==> src/rtl/mont_pkg.sv <==
// Shared definitions for the word-serial Montgomery multiplier.
// Latency: n/a (types, constants and a constant function only).
// Backpressure: n/a.
package mont_pkg;

  typedef enum logic [2:0] {
    IDLE  = 3'd0,
    MUL_B = 3'd1,
    MUL_P = 3'd2,
    SUB   = 3'd3,
    OUT   = 3'd4
  } state_t;

  // ld_sel encodings; 2'b11 addresses nothing.
  localparam logic [1:0] LD_A = 2'b00;
  localparam logic [1:0] LD_B = 2'b01;
  localparam logic [1:0] LD_P = 2'b10;

  // Counter width helper; never returns less than 1 so a counter always exists.
  function automatic int clog2(input int v);
    int r;
    r = 0;
    for (int k = 0; k < 31; k++) begin
      if ((1 << k) < v) r = k + 1;
    end
    return (r < 1) ? 1 : r;
  endfunction

endpackage

==> src/rtl/mont_word_reg.sv <==
// N-bit operand register: parallel write, shift-in of a W-bit word at the top, rotate right by W, shift right by 1.
// Latency: one cycle per operation; priority wr > ld > rot > shr1.
// Backpressure: none; every strobe acts in the cycle it is seen.
// Ports: clk, rst (sync, active-high), wr/wdata, ld/din, rot, shr1, q (low OUT_W bits of the register).
module mont_word_reg #(
  parameter int N     = 256,
  parameter int W     = 16,
  parameter int OUT_W = N
) (
  input  logic             clk,
  input  logic             rst,
  input  logic             wr,
  input  logic [N-1:0]     wdata,
  input  logic             ld,
  input  logic [W-1:0]     din,
  input  logic             rot,
  input  logic             shr1,
  output logic [OUT_W-1:0] q
);

  logic [N-1:0] q_r;

  always_ff @(posedge clk) begin
    if (rst) begin
      q_r <= '0;
    end else if (wr) begin
      q_r <= wdata;
    end else if (ld) begin
      q_r <= {din, q_r[N-1:W]};
    end else if (rot) begin
      q_r <= {q_r[W-1:0], q_r[N-1:W]};
    end else if (shr1) begin
      q_r <= {1'b0, q_r[N-1:1]};
    end
  end

  // Only the bits the owner consumes leave the module.
  assign q = q_r[OUT_W-1:0];

endmodule

==> src/rtl/mont_mul_ws.sv <==
// Word-serial radix-2 Montgomery multiplier: R = A*B*2^-N mod P (P odd), one W-bit adder.
// Latency: busy for 2NK+2K cycles after start; result words in the last K of them, done with the last word.
// Backpressure: none; start/ld_valid are ignored while busy, result words are not held.
// Ports: clk, rst (sync, active-high); din/ld_valid/ld_sel load A/B/P LS word first;
//        start/busy/done/err handshake; dout/dout_valid stream the result LS word first.
module mont_mul_ws #(
  parameter int N = 256,
  parameter int W = 16
) (
  input  logic         clk,
  input  logic         rst,
  input  logic [W-1:0] din,
  input  logic         ld_valid,
  input  logic [1:0]   ld_sel,
  input  logic         start,
  output logic         busy,
  output logic [W-1:0] dout,
  output logic         dout_valid,
  output logic         done,
  output logic         err
);
  import mont_pkg::*;

  localparam int K  = N / W;
  localparam int JW = clog2(K);
  localparam int IW = clog2(N);

  state_t state_q, state_d;

  logic [JW-1:0] j_q;
  logic [IW-1:0] i_q;
  logic          carry_q;
  logic          q_q;
  logic [1:0]    ext_q;
  logic [N-1:0]  d_q;
  logic          err_q;

  logic          a_lsb;
  logic [W-1:0]  b_lo;
  logic [W-1:0]  p_lo;
  logic [N-1:0]  c_q;

  // Control strobes
  logic          start_ok, err_d;
  logic          a_ld, b_ld, p_ld, a_shr, b_rot, p_rot;
  logic          c_wr, c_ld, c_rot;
  logic [N-1:0]  c_wdata;

  // Adder
  logic [W-1:0]  add_b;
  logic          add_cin;
  logic [W:0]    sum;
  logic [1:0]    ext_sum;
  logic [N-1:0]  c_rot_sum;
  logic [N-1:0]  d_next;
  logic          last_word, last_bit, q_eff, no_borrow;

  assign last_word = (j_q == JW'(K - 1));
  assign last_bit  = (i_q == IW'(N - 1));

  // q is taken from C[0] on the first MUL_P word, before any P is added.
  assign q_eff = (j_q == '0) ? c_q[0] : q_q;

  assign sum       = {1'b0, c_q[W-1:0]} + {1'b0, add_b} + {{W{1'b0}}, add_cin};
  assign ext_sum   = ext_q + {1'b0, sum[W]};
  assign c_rot_sum = {sum[W-1:0], c_q[N-1:W]};
  assign d_next    = {sum[W-1:0], d_q[N-1:W]};
  // ~P extends with ones above bit N-1, so {ext,C} - P borrows only if ext and the last carry are both zero.
  assign no_borrow = (ext_q != 2'b00) || sum[W];

  always_ff @(posedge clk) begin
    if (rst) begin
      state_q <= IDLE;
    end else begin
      state_q <= state_d;
    end
  end

  always_comb begin
    state_d  = state_q;
    start_ok = 1'b0;
    err_d    = 1'b0;
    a_ld     = 1'b0;
    b_ld     = 1'b0;
    p_ld     = 1'b0;
    a_shr    = 1'b0;
    b_rot    = 1'b0;
    p_rot    = 1'b0;
    c_wr     = 1'b0;
    c_ld     = 1'b0;
    c_rot    = 1'b0;
    c_wdata  = '0;
    add_b    = '0;
    add_cin  = carry_q;
    case (state_q)
      IDLE: begin
        if (start) begin
          // Loads presented alongside start are dropped either way.
          if (p_lo[0]) begin
            start_ok = 1'b1;
            c_wr     = 1'b1;
            state_d  = MUL_B;
          end else begin
            err_d = 1'b1;
          end
        end else if (ld_valid) begin
          a_ld = (ld_sel == LD_A);
          b_ld = (ld_sel == LD_B);
          p_ld = (ld_sel == LD_P);
        end
      end
      MUL_B: begin
        add_b = a_lsb ? b_lo : '0;
        c_ld  = 1'b1;
        b_rot = 1'b1;
        p_rot = 1'b1;
        if (last_word) state_d = MUL_P;
      end
      MUL_P: begin
        add_b = q_eff ? p_lo : '0;
        p_rot = 1'b1;
        if (last_word) begin
          // Fold the final word and carry in, then halve {ext, C}.
          c_wr    = 1'b1;
          c_wdata = {ext_sum[0], c_rot_sum[N-1:1]};
          a_shr   = 1'b1;
          state_d = last_bit ? SUB : MUL_B;
        end else begin
          c_ld = 1'b1;
        end
      end
      SUB: begin
        add_b = ~p_lo;
        if (j_q == '0) add_cin = 1'b1;
        p_rot = 1'b1;
        if (last_word && no_borrow) begin
          c_wr    = 1'b1;
          c_wdata = d_next;
        end else begin
          c_rot = 1'b1;
        end
        if (last_word) state_d = OUT;
      end
      OUT: begin
        c_rot = 1'b1;
        if (last_word) state_d = IDLE;
      end
      default: state_d = IDLE;
    endcase
  end

  always_ff @(posedge clk) begin
    if (rst) begin
      j_q     <= '0;
      i_q     <= '0;
      carry_q <= 1'b0;
      q_q     <= 1'b0;
      ext_q   <= 2'b00;
      d_q     <= '0;
      err_q   <= 1'b0;
    end else begin
      err_q <= err_d;
      if (start_ok) begin
        j_q     <= '0;
        i_q     <= '0;
        carry_q <= 1'b0;
        ext_q   <= 2'b00;
      end else if (state_q != IDLE) begin
        j_q     <= last_word ? '0 : j_q + 1'b1;
        carry_q <= last_word ? 1'b0 : sum[W];
        if (state_q == MUL_P && j_q == '0) q_q <= c_q[0];
        if (state_q == MUL_B && last_word) ext_q <= ext_sum;
        if (state_q == MUL_P && last_word) begin
          ext_q <= {1'b0, ext_sum[1]};
          i_q   <= last_bit ? '0 : i_q + 1'b1;
        end
        if (state_q == SUB) d_q <= d_next;
        if (state_q == SUB && last_word) ext_q <= 2'b00;
      end
    end
  end

  mont_word_reg #(.N(N), .W(W), .OUT_W(1)) u_a (
    .clk(clk), .rst(rst), .wr(1'b0), .wdata('0), .ld(a_ld), .din(din),
    .rot(1'b0), .shr1(a_shr), .q(a_lsb)
  );

  mont_word_reg #(.N(N), .W(W), .OUT_W(W)) u_b (
    .clk(clk), .rst(rst), .wr(1'b0), .wdata('0), .ld(b_ld), .din(din),
    .rot(b_rot), .shr1(1'b0), .q(b_lo)
  );

  mont_word_reg #(.N(N), .W(W), .OUT_W(W)) u_p (
    .clk(clk), .rst(rst), .wr(1'b0), .wdata('0), .ld(p_ld), .din(din),
    .rot(p_rot), .shr1(1'b0), .q(p_lo)
  );

  mont_word_reg #(.N(N), .W(W), .OUT_W(N)) u_c (
    .clk(clk), .rst(rst), .wr(c_wr), .wdata(c_wdata), .ld(c_ld), .din(sum[W-1:0]),
    .rot(c_rot), .shr1(1'b0), .q(c_q)
  );

  assign busy       = (state_q != IDLE);
  assign dout_valid = (state_q == OUT);
  assign dout       = dout_valid ? c_q[W-1:0] : '0;
  assign done       = err_q || ((state_q == OUT) && last_word);
  assign err        = err_q;

endmodule

==> config.mk <==
export PLATFORM = ihp-sg13g2
export DESIGN_NAME = mont_mul_ws
export DESIGN_NICKNAME = d
export VERILOG_FILES = /design/src/rtl/mont_pkg.sv /design/src/rtl/mont_word_reg.sv /design/src/rtl/mont_mul_ws.sv
export SDC_FILE = /design/constraint.sdc
export NUM_CORES = 2
export LEC_CHECK = 0
export BUFFER_PORTS_ARGS = -buffer_cell sg13g2_buf_1
export CORE_MARGIN = 22
export CORE_UTILIZATION = 50
export CTS_BUF_LIST = sg13g2_buf_4
export CTS_CLUSTER_SIZE = 7
export DETAILED_ROUTE_END_ITERATION = 8
export PLACE_DENSITY_LB_ADDON = 0.05
export SLEW_MARGIN = 40
export SYNTH_ARGS = -nofsm -noshare
export SYNTH_HDL_FRONTEND = slang
export SYNTH_SLANG_ARGS = --single-unit
==> constraint.sdc <==
create_clock -name clk -period 5.8 [get_ports clk]
set_input_delay 1.16 -clock clk [delete_from_list [all_inputs] [get_ports clk]]
set_output_delay 1.16 -clock clk [all_outputs]
set_load 0.01 [all_outputs]
==> ihp-sg13g2_excerpts/config.mk <==
# From ihp-sg13g2/config.mk (excerpt)
# A value set with ?= is a default, which the design's own settings replace.
export DONT_USE_CELLS += \
sg13g2_lgcp_1 \
sg13g2_sighold \
sg13g2_slgcp_1 \
sg13g2_dfrbp_2
export IO_PLACER_V ?= Metal2
export IO_PLACER_H ?= Metal3
export MIN_ROUTING_LAYER    ?= Metal2
export MAX_ROUTING_LAYER    ?= Metal5
==> ihp-sg13g2_excerpts/tech.lef <==
# From ihp-sg13g2/lef/sg13g2_tech.lef (excerpt)
LAYER Metal1
  TYPE ROUTING ;
  DIRECTION HORIZONTAL ;
  PITCH 0.42 ;
  WIDTH 0.16 ;
END Metal1
LAYER Metal2
  TYPE ROUTING ;
  DIRECTION VERTICAL ;
  PITCH 0.48 ;
  WIDTH 0.20 ;
END Metal2
LAYER Metal3
  TYPE ROUTING ;
  DIRECTION HORIZONTAL ;
  PITCH 0.42 ;
  WIDTH 0.20 ;
END Metal3
LAYER Metal4
  TYPE ROUTING ;
  DIRECTION VERTICAL ;
  PITCH 0.48 ;
  WIDTH 0.20 ;
END Metal4
LAYER Metal5
  TYPE ROUTING ;
  DIRECTION HORIZONTAL ;
  PITCH 0.42 ;
  WIDTH 0.20 ;
END Metal5
# From ihp-sg13g2/lef/sg13g2_stdcell.lef (excerpt)
SITE CoreSite
  CLASS CORE ;
  SIZE 0.48 BY 3.78 ;
END CoreSite
==> ihp-sg13g2_excerpts/setRC.tcl <==
# From ihp-sg13g2/setRC.tcl (excerpt)
# Resistance in kohm and capacitance in pF, per um of wire. Final timing uses extracted values instead.
set_layer_rc -layer Metal2 -resistance 2.53519E-03 -capacitance 1.69121E-04
set_layer_rc -layer Metal3 -resistance 1.54329E-03 -capacitance 1.82832E-04
set_layer_rc -layer Metal4 -resistance 6.31424E-04 -capacitance 1.66454E-04
set_layer_rc -layer Metal5 -resistance 6.84051E-04 -capacitance 8.57431E-05
set_wire_rc -signal -resistance 2.07259E-03 -capacitance 1.73072E-04
set_wire_rc -clock -resistance 2.48603E-03 -capacitance 1.44812E-04
==> ihp-sg13g2_excerpts/cells.lib <==
/* Excerpt of the cell library that the flow read, with its values unchanged. Cells: for some kinds
   of gate, the type with the most instances after synthesis. Some cells of the worst setup path
   after synthesis are included. Delay tables are given for some arcs of that path. Where several
   tables fit an arc's edges, the slowest sets its delay; tables that set no delay on this path are
   left out. Other cells, attributes and tables are omitted. */
/* ihp-sg13g2/lib/sg13g2_stdcell_typ_1p20V_25C.lib */
library (sg13g2_stdcell_typ_1p20V_25C) {
  delay_model : table_lookup;
  capacitive_load_unit (1,pf);
  leakage_power_unit : "1pW";
  time_unit : "1ns";
  voltage_unit : "1V";
  input_threshold_pct_fall : 50;
  input_threshold_pct_rise : 50;
  nom_temperature : 25;
  nom_voltage : 1.2;
  output_threshold_pct_fall : 50;
  output_threshold_pct_rise : 50;
  slew_lower_threshold_pct_fall : 20;
  slew_lower_threshold_pct_rise : 20;
  slew_upper_threshold_pct_fall : 80;
  slew_upper_threshold_pct_rise : 80;
  operating_conditions (sg13g2_stdcell_typ_1p20V_25C) {
    process : 1;
    temperature : 25;
    voltage : 1.2;
  }
  lu_table_template (TIMING_DELAY_7x7ds1) {
    variable_1 : input_net_transition;
    variable_2 : total_output_net_capacitance;
  }
  cell (sg13g2_a21oi_1) {
    area : 9.072;
    cell_leakage_power : 114.477;
    pin (Y) {
      direction : "output";
      function : "!((A1*A2)+B1)";
      max_capacitance : 0.3;
      timing () {
        related_pin : "B1";
        timing_sense : negative_unate;
        timing_type : combinational;
        when : "(A1 * !A2)";
        cell_fall (TIMING_DELAY_7x7ds1) {
          index_1 ("0.0186, 0.0966, 0.174, 0.3294, 0.6408, 1.263, 2.5074");
          index_2 ("0.001, 0.0234, 0.039, 0.0648, 0.108, 0.18, 0.3");
          values ( \
            "0.0222611, 0.0743531, 0.10908, 0.166455, 0.262454, 0.422416, 0.68893", \
            "0.0440485, 0.120523, 0.158282, 0.216673, 0.31273, 0.47274, 0.739557", \
            "0.0556424, 0.155019, 0.199287, 0.263072, 0.361697, 0.521813, 0.78804", \
            "0.0705636, 0.206756, 0.263456, 0.340963, 0.451861, 0.618426, 0.885465", \
            "0.0902977, 0.282609, 0.35997, 0.462048, 0.600134, 0.793414, 1.07854", \
            "0.11463, 0.387467, 0.498386, 0.638619, 0.826027, 1.07259, 1.41312", \
            "0.142128, 0.521548, 0.682962, 0.887897, 1.14802, 1.48885, 1.93339" \
          );
        }
      }
    }
    pin (A1) {
      direction : "input";
      capacitance : 0.00301392;
      rise_capacitance : 0.00298592;
      fall_capacitance : 0.00304192;
    }
    pin (A2) {
      direction : "input";
      capacitance : 0.00304949;
      rise_capacitance : 0.00309582;
      fall_capacitance : 0.00300316;
    }
    pin (B1) {
      direction : "input";
      capacitance : 0.00287829;
      rise_capacitance : 0.0029488;
      fall_capacitance : 0.00280779;
    }
  }
  cell (sg13g2_and4_1) {
    area : 14.5152;
    pin (X) {
      direction : "output";
      function : "(A*B*C*D)";
      max_capacitance : 0.3;
      timing () {
        related_pin : "D";
        timing_sense : positive_unate;
        timing_type : combinational;
        cell_fall (TIMING_DELAY_7x7ds1) {
          index_1 ("0.0186, 0.0966, 0.174, 0.3294, 0.6408, 1.263, 2.5074");
          index_2 ("0.001, 0.0234, 0.039, 0.0648, 0.108, 0.18, 0.3");
          values ( \
            "0.0755129, 0.13527, 0.170896, 0.228749, 0.324749, 0.484264, 0.749383", \
            "0.115428, 0.175677, 0.211323, 0.269148, 0.365199, 0.524604, 0.789879", \
            "0.143619, 0.205319, 0.240922, 0.298877, 0.395013, 0.554577, 0.819589", \
            "0.18553, 0.250019, 0.285686, 0.343525, 0.439692, 0.599178, 0.864291", \
            "0.244135, 0.315382, 0.351497, 0.409359, 0.505356, 0.665009, 0.930255", \
            "0.317265, 0.400167, 0.437747, 0.496164, 0.591087, 0.750849, 1.01511", \
            "0.404781, 0.506436, 0.547566, 0.608232, 0.703554, 0.862439, 1.1274" \
          );
        }
      }
    }
    pin (A) {
      direction : "input";
      capacitance : 0.00236977;
      rise_capacitance : 0.0023564;
      fall_capacitance : 0.00238314;
    }
    pin (B) {
      direction : "input";
      capacitance : 0.00249579;
      rise_capacitance : 0.00253026;
      fall_capacitance : 0.00246131;
    }
    pin (C) {
      direction : "input";
      capacitance : 0.00249119;
      rise_capacitance : 0.00253497;
      fall_capacitance : 0.00244741;
    }
    pin (D) {
      direction : "input";
      capacitance : 0.00249915;
      rise_capacitance : 0.00255237;
      fall_capacitance : 0.00244592;
    }
  }
  cell (sg13g2_buf_16) {
    area : 45.36;
    pin (X) {
      direction : "output";
      function : "A";
      max_capacitance : 4.8;
      timing () {
        related_pin : "A";
        timing_sense : positive_unate;
        timing_type : combinational;
        cell_fall (TIMING_DELAY_7x7ds1) {
          index_1 ("0.0186, 0.0966, 0.174, 0.3294, 0.6408, 1.263, 2.5074");
          index_2 ("0.001, 0.3744, 0.624, 1.0368, 1.728, 2.88, 4.8");
          values ( \
            "0.0631229, 0.12956, 0.165312, 0.223308, 0.320019, 0.480939, 0.749005", \
            "0.100157, 0.167888, 0.203552, 0.261638, 0.358405, 0.519348, 0.78702", \
            "0.124746, 0.194519, 0.230303, 0.288416, 0.385101, 0.546034, 0.813954", \
            "0.160312, 0.234926, 0.270804, 0.328902, 0.425571, 0.586231, 0.854067", \
            "0.208986, 0.292811, 0.329244, 0.386726, 0.482565, 0.643289, 0.910704", \
            "0.26891, 0.367907, 0.406347, 0.464199, 0.560185, 0.719694, 0.985989", \
            "0.346639, 0.465055, 0.50836, 0.569306, 0.66554, 0.826143, 1.0922" \
          );
        }
      }
    }
    pin (A) {
      direction : "input";
      capacitance : 0.0170499;
      rise_capacitance : 0.0173358;
      fall_capacitance : 0.016764;
    }
  }
  cell (sg13g2_dfrbpq_1) {
    area : 48.9888;
    cell_leakage_power : 510.516;
    pin (Q) {
      direction : "output";
      function : "IQ";
      max_capacitance : 0.3;
    }
    pin (CLK) {
      direction : "input";
      capacitance : 0.00276968;
      rise_capacitance : 0.00296935;
      fall_capacitance : 0.00253673;
    }
    pin (D) {
      direction : "input";
      capacitance : 0.00141962;
      rise_capacitance : 0.00140953;
      fall_capacitance : 0.00142972;
    }
    pin (RESET_B) {
      direction : "input";
      capacitance : 0.00508666;
      rise_capacitance : 0.00509659;
      fall_capacitance : 0.00507838;
    }
    ff (IQ,IQN) {
      clear : "RESET_B'";
      clocked_on : "CLK";
      next_state : "D";
    }
  }
  cell (sg13g2_nand2_1) {
    area : 7.2576;
    cell_leakage_power : 81.2456;
    pin (Y) {
      direction : "output";
      function : "!(A*B)";
      max_capacitance : 0.3;
    }
    pin (A) {
      direction : "input";
      capacitance : 0.00288593;
      rise_capacitance : 0.00292764;
      fall_capacitance : 0.00284422;
    }
    pin (B) {
      direction : "input";
      capacitance : 0.00297812;
      rise_capacitance : 0.00309603;
      fall_capacitance : 0.0028602;
    }
  }
}
Yosys cells after proc, flatten, opt, wreduce, memory -nomap -nowiden
Index checks and enable logic that the tools add are counted.
{"block": "word_totals", "ff_bits": 1300}
{"block": "op_classes", "addsub": 5, "eq_ne": 14, "mux": 56, "n_bitwise": 4, "n_reduce_logical": 26}
{"op": "2-to-1 mux 256 bit", "count": 11}
{"op": "case mux 256 bit (2 select lines)", "count": 1}
{"op": "2-to-1 mux 16 bit", "count": 3}
{"op": "case mux 16 bit (3 select lines)", "count": 1}
{"op": "2-to-1 mux 1 bit", "count": 24}
{"op": "2-to-1 mux 3 bit", "count": 6}
{"op": "adder 16 x 16 -> 17 bit", "count": 1}
{"op": "adder 17 x 1 -> 17 bit", "count": 1}
{"op": "NOT 16 bit", "count": 1}
{"op": "case mux 3 bit (5 select lines)", "count": 1}
{"op": "nonzero test 3 bit", "count": 3}
{"op": "adder 8 x 1 -> 8 bit (second input constant)", "count": 1}
{"op": "equality test 8 bit (second input constant)", "count": 1}
{"op": "2-to-1 mux 2 bit", "count": 4}
{"op": "2-to-1 mux 8 bit", "count": 1}
{"op": "!= test 2 bit (second input constant)", "count": 4}
{"op": "nonzero test 2 bit", "count": 4}
{"op": "equality test 3 x 2 -> 1 bit (second input constant)", "count": 2}
{"op": "logical AND 1 bit", "count": 6}
{"op": "AND reduction 3 bit", "count": 2}
{"op": "AND reduction 6 bit", "count": 1}
{"op": "OR reduction 3 bit", "count": 2}
{"op": "adder 4 x 1 -> 4 bit (second input constant)", "count": 1}
{"op": "equality test 4 bit (second input constant)", "count": 1}
{"op": "16 further kinds", "count": 22}

Logic depth before layout (Yosys ltp)
{"block": "logic_depth", "depth_word": 13, "ltp_mapped": 24, "depth_no_buf": 13}

Modules after synthesis
Synthesis repeated with hierarchy kept, for this count alone.
{"block": "hier_totals", "cells_unflattened": 9279, "area_unflattened_um2": 143952.2}
{"mod": "mont_word_reg (u_b ...)", "area_each_um2": 28727.4, "seq_area_each_um2": 12541.1, "instances": 2, "cells_per_inst": 1760}
{"mod": "mont_word_reg (u_a ...)", "area_each_um2": 28611.3, "seq_area_each_um2": 12541.1, "instances": 2, "cells_per_inst": 1744}
{"mod": "mont_mul_ws", "area_each_um2": 29274.9, "seq_area_each_um2": 12737.1, "instances": 1, "cells_per_inst": 2271}

Worst setup path before layout
Ideal clock, no wire load.
{"block": "synth_path", "path_kind": "register to register", "startpoint": "register j_q[0]", "endpoint": "register u_c.q_r[100] (netlist: u_c.q[100])", "path_slack_ns": 3.183, "t_arrival_ns": 2.492, "setup_ns": 0.125, "stages_incl_launch_ff": 24, "path_cell_list": "dfrbpq_1 buf_8 or4_1 buf_4 and4_1 buf_4 buf_16 o21ai_1 nand3_1 a221oi_1 a221oi_1 nand2b_1 buf_4 a21o_1 o21ai_1 or2_1 buf_8 nand4_1 buf_8 buf_16 buf_16 buf_16 o21ai_1 a21oi_1"}
{"block": "synth_between", "elab_chain_len": 11, "word_cells_on_any_way": 24}
{"element": "from (decl)", "line_no": "mont_mul_ws.sv:30", "rtl": "logic [JW-1:0] j_q;"}
{"element": "from (signal assigned)", "line_no": "mont_mul_ws.sv:169", "rtl": "j_q <= last_word ? '0 : j_q + 1'b1;"}
{"element": "zero test 4 bit", "line_no": "mont_mul_ws.sv:62, mont_mul_ws.sv:134"}
{"element": "2-to-1 mux 1 bit", "line_no": "mont_mul_ws.sv:62", "rtl": "assign q_eff = (j_q == '0) ? c_q[0] : q_q;"}
{"element": "2-to-1 mux 16 bit", "line_no": "mont_mul_ws.sv:120", "rtl": "add_b = q_eff ? p_lo : '0;"}
{"element": "case mux 16 bit (3 select lines)", "line_no": "mont_mul_ws.sv:95", "rtl": "case (state_q)"}
{"element": "adder 16 x 16 -> 17 bit", "line_no": "mont_mul_ws.sv:64", "rtl": "assign sum = {1'b0, c_q[W-1:0]} + {1'b0, add_b} + {{W{1'b0}}, add_cin};"}
{"element": "adder 17 x 1 -> 17 bit", "line_no": "mont_mul_ws.sv:64"}
{"element": "logical OR 1 bit", "line_no": "mont_mul_ws.sv:69", "rtl": "assign no_borrow = (ext_q != 2'b00) || sum[W];"}
{"element": "logical AND 1 bit", "line_no": "mont_mul_ws.sv:136", "rtl": "if (last_word && no_borrow) begin"}
{"element": "2-to-1 mux 1 bit / 2-to-1 mux 256 bit (equally long branches)", "line_no": "mont_mul_ws.sv:136"}
{"element": "case mux 1 bit (3 select lines), or another cell as far along", "line_no": "mont_mul_ws.sv:95"}
{"element": "nonzero test 3 bit (no source line) / 2-to-1 mux 256 bit (equally long branches)"}
{"element": "to (signal assigned)", "line_no": "mont_word_reg.sv:29", "rtl": "q_r <= {din, q_r[N-1:W]};"}
{"element": "to (signal assigned)", "line_no": "mont_word_reg.sv:31", "rtl": "q_r <= {q_r[W-1:0], q_r[N-1:W]};"}
{"element": "to (signal assigned)", "line_no": "mont_word_reg.sv:33", "rtl": "q_r <= {1'b0, q_r[N-1:1]};"}
{"element": "to (decl)", "line_no": "mont_word_reg.sv:21", "rtl": "logic [N-1:0] q_r;"}
Parallel ways exist; a longest one is shown, timed or not.
A chain may end at the register's enable or synchronous reset.

Worst setup path in the final report
{"block": "layout_path", "startpoint": "register j_q[0]", "endpoint": "register u_c.q_r[130] (netlist: u_c.q[130])"}
Same word-level chain as after synthesis.

The excerpt's cells in the synthesized netlist
{"cell": "nand2_1", "count": 1753, "total_area_um2": 12722.6}
{"cell": "a21oi_1", "count": 1302, "total_area_um2": 11811.7}
{"cell": "dfrbpq_1", "count": 1284, "total_area_um2": 62901.6}
{"cell": "buf_16", "count": 18, "total_area_um2": 816.5}
{"cell": "and4_1", "count": 9, "total_area_um2": 130.6}
{"cell": "types not in the excerpt (29)", "count": 2159, "total_area_um2": 22091.8}
{"cell": "total", "count": 6525, "total_area_um2": 110474.8}

Worst setup path after synthesis, arc by arc
Ideal clock, no wire load.
{"block": "synth_launch", "path_kind": "register to register", "launch_clock_arrival_ns": 0.0000}
{"cell": "dfrbpq_1", "pins": "CLK -> Q", "edges": "rise -> fall", "input_slew_ns": 0.0000, "fanout": 1, "output_load_pF": 0.0084, "cell_delay_ns": 0.1635, "t_out_ns": 0.1635}
{"cell": "buf_8", "pins": "A -> X", "edges": "fall -> fall", "input_slew_ns": 0.0358, "fanout": 8, "output_load_pF": 0.0250, "cell_delay_ns": 0.0797, "t_out_ns": 0.2432}
{"cell": "or4_1", "pins": "B -> X", "edges": "fall -> fall", "input_slew_ns": 0.0255, "fanout": 1, "output_load_pF": 0.0036, "cell_delay_ns": 0.1936, "t_out_ns": 0.4368}
{"cell": "buf_4", "pins": "A -> X", "edges": "fall -> fall", "input_slew_ns": 0.0438, "fanout": 4, "output_load_pF": 0.0138, "cell_delay_ns": 0.0835, "t_out_ns": 0.5202}
{"cell": "and4_1", "pins": "D -> X", "edges": "fall -> fall", "input_slew_ns": 0.0266, "fanout": 1, "output_load_pF": 0.0036, "cell_delay_ns": 0.0864, "t_out_ns": 0.6066}
{"cell": "buf_4", "pins": "A -> X", "edges": "fall -> fall", "input_slew_ns": 0.0261, "fanout": 4, "output_load_pF": 0.0262, "cell_delay_ns": 0.0835, "t_out_ns": 0.6902}
{"cell": "buf_16", "pins": "A -> X", "edges": "fall -> fall", "input_slew_ns": 0.0350, "fanout": 10, "output_load_pF": 0.0315, "cell_delay_ns": 0.0763, "t_out_ns": 0.7665}
{"cell": "o21ai_1", "pins": "A2 -> Y", "edges": "fall -> rise", "input_slew_ns": 0.0224, "fanout": 3, "output_load_pF": 0.0122, "cell_delay_ns": 0.1387, "t_out_ns": 0.9052}
{"cell": "nand3_1", "pins": "C -> Y", "edges": "rise -> fall", "input_slew_ns": 0.1546, "fanout": 2, "output_load_pF": 0.0055, "cell_delay_ns": 0.1252, "t_out_ns": 1.0303}
{"cell": "a221oi_1", "pins": "B1 -> Y", "edges": "fall -> rise", "input_slew_ns": 0.0792, "fanout": 2, "output_load_pF": 0.0059, "cell_delay_ns": 0.1609, "t_out_ns": 1.1913}
{"cell": "a221oi_1", "pins": "B2 -> Y", "edges": "rise -> fall", "input_slew_ns": 0.1440, "fanout": 1, "output_load_pF": 0.0022, "cell_delay_ns": 0.0984, "t_out_ns": 1.2897}
{"cell": "nand2b_1", "pins": "A_N -> Y", "edges": "fall -> fall", "input_slew_ns": 0.0659, "fanout": 1, "output_load_pF": 0.0036, "cell_delay_ns": 0.0931, "t_out_ns": 1.3829}
{"cell": "buf_4", "pins": "A -> X", "edges": "fall -> fall", "input_slew_ns": 0.0396, "fanout": 4, "output_load_pF": 0.0144, "cell_delay_ns": 0.0818, "t_out_ns": 1.4647}
{"cell": "a21o_1", "pins": "A1 -> X", "edges": "fall -> fall", "input_slew_ns": 0.0268, "fanout": 1, "output_load_pF": 0.0033, "cell_delay_ns": 0.1016, "t_out_ns": 1.5663}
{"cell": "o21ai_1", "pins": "A1 -> Y", "edges": "fall -> rise", "input_slew_ns": 0.0288, "fanout": 3, "output_load_pF": 0.0089, "cell_delay_ns": 0.1258, "t_out_ns": 1.6922}
{"cell": "or2_1", "pins": "B -> X", "edges": "rise -> rise", "input_slew_ns": 0.1278, "fanout": 1, "output_load_pF": 0.0087, "cell_delay_ns": 0.1179, "t_out_ns": 1.8101}
{"cell": "buf_8", "pins": "A -> X", "edges": "rise -> rise", "input_slew_ns": 0.0497, "fanout": 8, "output_load_pF": 0.0248, "cell_delay_ns": 0.0803, "t_out_ns": 1.8904}
{"cell": "nand4_1", "pins": "A -> Y", "edges": "rise -> fall", "input_slew_ns": 0.0272, "fanout": 1, "output_load_pF": 0.0084, "cell_delay_ns": 0.1196, "t_out_ns": 2.0100}
{"cell": "buf_8", "pins": "A -> X", "edges": "fall -> fall", "input_slew_ns": 0.1356, "fanout": 3, "output_load_pF": 0.0336, "cell_delay_ns": 0.1245, "t_out_ns": 2.1346}
{"cell": "buf_16", "pins": "A -> X", "edges": "fall -> fall", "input_slew_ns": 0.0323, "fanout": 7, "output_load_pF": 0.0610, "cell_delay_ns": 0.0804, "t_out_ns": 2.2149}
{"cell": "buf_16", "pins": "A -> X", "edges": "fall -> fall", "input_slew_ns": 0.0277, "fanout": 7, "output_load_pF": 0.1174, "cell_delay_ns": 0.0882, "t_out_ns": 2.3032}
{"cell": "buf_16", "pins": "A -> X", "edges": "fall -> fall", "input_slew_ns": 0.0379, "fanout": 10, "output_load_pF": 0.0315, "cell_delay_ns": 0.0777, "t_out_ns": 2.3809}
{"cell": "o21ai_1", "pins": "A2 -> Y", "edges": "fall -> rise", "input_slew_ns": 0.0225, "fanout": 1, "output_load_pF": 0.0030, "cell_delay_ns": 0.0737, "t_out_ns": 2.4546}
{"cell": "a21oi_1", "pins": "B1 -> Y", "edges": "rise -> fall", "input_slew_ns": 0.0674, "fanout": 1, "output_load_pF": 0.0014, "cell_delay_ns": 0.0372, "t_out_ns": 2.4918}
{"block": "synth_capture", "t_arrival_ns": 2.4918, "t_required_ns": 5.6751, "path_slack_ns": 3.1833}

==> metrics.yaml <==
clocking:
  clock_path_buffers: 4
  htreeDepth: 6
  holdBufCountCts: 0
  clock_sinks: 1284
  cts_tree: "done"
  clk_latency_ps: 650
  cts-root-buf: "buf_4"
  path_clk_slew_ps: 50
  cts-resized-gates: 0
  cts_setup_buffers: 0
  cts_buffers: 307
final_layout:
  final_util_pct: 56.91
  fin_area_um2: 125400
  layout_common_cells: "nand2_1 (1753), a21oi_1 (1302), dfrbpq_1 (1284), tiehi (1284), buf_1 (886)"
  n_antenna_cell: 0
  drive_above_1_share_pct: 4.437
  final_common_cell: "nand2_1"
  nets: 8346
  final_cells: 8451
  areaGrowthSynthToFinish_pct: 13.46
sta:
  setup_viol: 0
  hold_ws_ps: 286.1
  finalHoldViolCount: 0
  period_needed_ps: 4167
  fin_ws_ps: 1633
  fmaxAchievable_mhz: 240.0
  worst_pin_slew_ps: 636.3
  min_period_over_period_pct: 71.84
  drv_slew: 0
  skew_ps: 23.30
  relSlewSlack_pct: 74.62
  drv_fanout: 1
  rsz0062_at_grt: "no"
  setup_tns_ps: 0
logic_synthesis:
  netlist_instances: 6525
  ys_types: 34
  yosysSeqAreaShare_pct: 56.94
  ys_ff_latch: 1284
  yosysTopAreaCell: "dfrbpq_1"
  syn_area_per_cell_um2: 16.93
  synth_top_area_share_pct: 56.94
  synthesis.area_um2: 110500
  yosysWarnings: 1
  synth.area.top_cells: "dfrbpq_1 (57%), nand2_1 (12%), a21oi_1 (11%), buf_1 (3.6%), a221oi_1 (3.5%)"
grt:
  grt_max_degree: 17
  first_global_vias: 50230
  track_usage_pct: 9.834
  grt_pass1_wl_um: 327800
  grt-ovfl-total: 0
  grt_antenna_before_repair: 1
routing:
  drcViolationCount: 0
  ant_nets: 0
  routed_wl_um: 204500
  metal2_length_um: 109800
  top_layer_used: "Metal5"
  wl_per_cell_um: 24.20
  via_count: 48860
  first_iter_violations: 2094
  wl_metal4_um: 3692
  vias_per_cell: 5.781
  dr.pass1.iters: 5
  metal3_wirelength_um: 90920
worst_setup_path:
  required_ps: 6310
  endpoint_kind: "register"
  path_cells: "or4_1 > nor4_2 > buf_1 > o21ai_1 > a21o_1 > and4_1 > a21oi_1 > a21o_1 > a22oi_1 > nor4_2 > or2_1 > buf_1 > buf_1 > buf_1 > buf_1 > buf_1 > buf_1 > buf_1 > and3_1 > a221oi_1 > a21oi_1"
  critPathTopFamily: "buffers and inverters"
  cp_max_fo: 8
  critPathKind: "reg2reg"
  critPathMostFrequentCell: "buf_1"
  crit_arrival_ps: 4680
  crit_path_start_kind: "register"
  cpMaxStageDelayCell: "or4_1"
  cp_num_buf_inv: 8
  cpPeakStageDelay_ps: 290
power_and_ir_drop:
  power_density_nw_per_um2: 133.1
  power.switching_mw: 2.490
  p_comb_share_pct: 1.8
  power.share.clock_pct: 26.5
  total_power_mw: 16.68
  intPower_mw: 14.19
  ir_drop_mv: 4.512
  p_sw_share_pct: 14.93
  p_leak_nw: 6303
  pwr-share-seq_pct: 71.7
floorplan:
  die_h_um: 514.1
  fp-row-count: 124
  die_w_um: 514.1
  core-area_um2: 220300
  ios: 42
  die_area_um2: 264300
  num_tap_cells: 0
  initial_core_util_pct: 50.16
placed_design:
  gp_congestion: 0.4803
  dpl-instance-area_um2: 119900
  dp_slack_ps: 1726
  placed_cells: 8015
  hpwlAfterDp_um: 154500
  io_buffers: 41
outcome:
  outcome: "finished, violations left"
  violations: "fanout limit"
worst_hold_path:
  hold_path_class: "reg2reg"
job:
  maxCapViolCount: 0
==> synth_stat cells <==
library cell / count
buf_2: 43
a221oi_1: 264
nor4_2: 2
nand3b_1: 13
xor2_1: 14
nand2_2: 2
nor2_1: 135
dfrbpq_1: 1284
inv_1: 33
a21oi_2: 1
buf_16: 18
buf_1: 542
and4_1: 9
o21ai_1: 313
nand3_1: 20
nand2b_1: 28
mux2_1: 18
and2_1: 53
nor4_1: 4
nand2_1: 1753
or4_1: 1
buf_8: 11
xnor2_1: 25
a22oi_1: 250
a21oi_1: 1302
nor3_1: 29
and3_1: 244
nor2b_1: 6
or2_1: 9
nand4_1: 11
tiehi: 1
a21o_1: 18
or3_1: 1
buf_4: 68
==> power groups by stage <==
stage / Combinational (mW) / Sequential (mW) / Clock [mW]
floorplan: 0.206 / 12.1 / 0
global placement: 0.289 / 12.1 / 0
detailed placement: 0.290 / 12.1 / 0
CTS: 0.291 / 12.0 / 4.49
global route: 0.349 / 11.9 / 4.88
finish: 0.302 / 12.0 / 4.43
==> per-layer routing <==
layer	up-vias	global-route usage, %
Metal5	-	0
Metal2	22060	24.15
Metal1	26180	-
Metal3	616	15.87
Metal4	6	0.08630
==> sequential cells by signal, indices dropped and copies added, names as in the netlist <==
register  count
carry_q       1
q_q           1
ext_q         2
u_b.q_r     256
j_q           4
d_q         240
state_q       3
u_a.q_r     256
u_p.q_r     256
err           1
u_c.q       256
i_q           8
==> cell families (layout without fill, tap and decap cells) <==
family / Yosys count / after routing / synth area share [%]
XOR/XNOR: 39 / 39 / 0.5124
buffers and inverters: 715 / 1358 / 5.944
other: 1 / 1284 / 0.006569
AO/OA/AOI/OAI: 2148 / 2148 / 19.41
multiplexers: 18 / 18 / 0.2956
AND/OR/NAND/NOR: 2320 / 2320 / 16.90
flip-flops: 1284 / 1284 / 56.94
==> worst reg2reg max path: stages (launching register included) <==
cell and delay [ps]:
dfrbpq_1 250, or4_1 290, nor4_2 280, buf_1 230
o21ai_1 170, a21o_1 170, and4_1 100, a21oi_1 80
a21o_1 150, a22oi_1 130, nor4_2 220, or2_1 230
buf_1 210, buf_1 230, buf_1 220, buf_1 200
buf_1 210, buf_1 210, buf_1 180, and3_1 150
a221oi_1 40, a21oi_1 90
==> layout make-up <==
cell class                 instances  area, µm²
clock buffer                     337       4892
clock inverter                    99      596.9
fill                           12210      94910
inverter                          33      179.6
multi-input combinational       4525      41010
sequential                      1284      62900
tie                             1284       9319
timing repair buffer             889       6457
==> worst paths after layout <==
| kind | startpoint | endpoint | slack, ps | cells after the start |
|---|---|---|---|---|
| min reg2reg | u_b.q_r[78]$_SDFFE_PP0P_ | u_b.q_r[62]$_SDFFE_PP0P_ | 290 | 2 |
| max reg2reg | j_q[0]$_SDFFE_PP0P_ | u_c.q[130]$_SDFFE_PP0P_ | 1630 | 21 |
| max | j_q[0]$_SDFFE_PP0P_ | u_c.q[130]$_SDFFE_PP0P_ | 1630 | 21 |
| min | u_b.q_r[78]$_SDFFE_PP0P_ | u_b.q_r[62]$_SDFFE_PP0P_ | 290 | 2 |
Note: power is estimated with default switching activity, not from simulation.
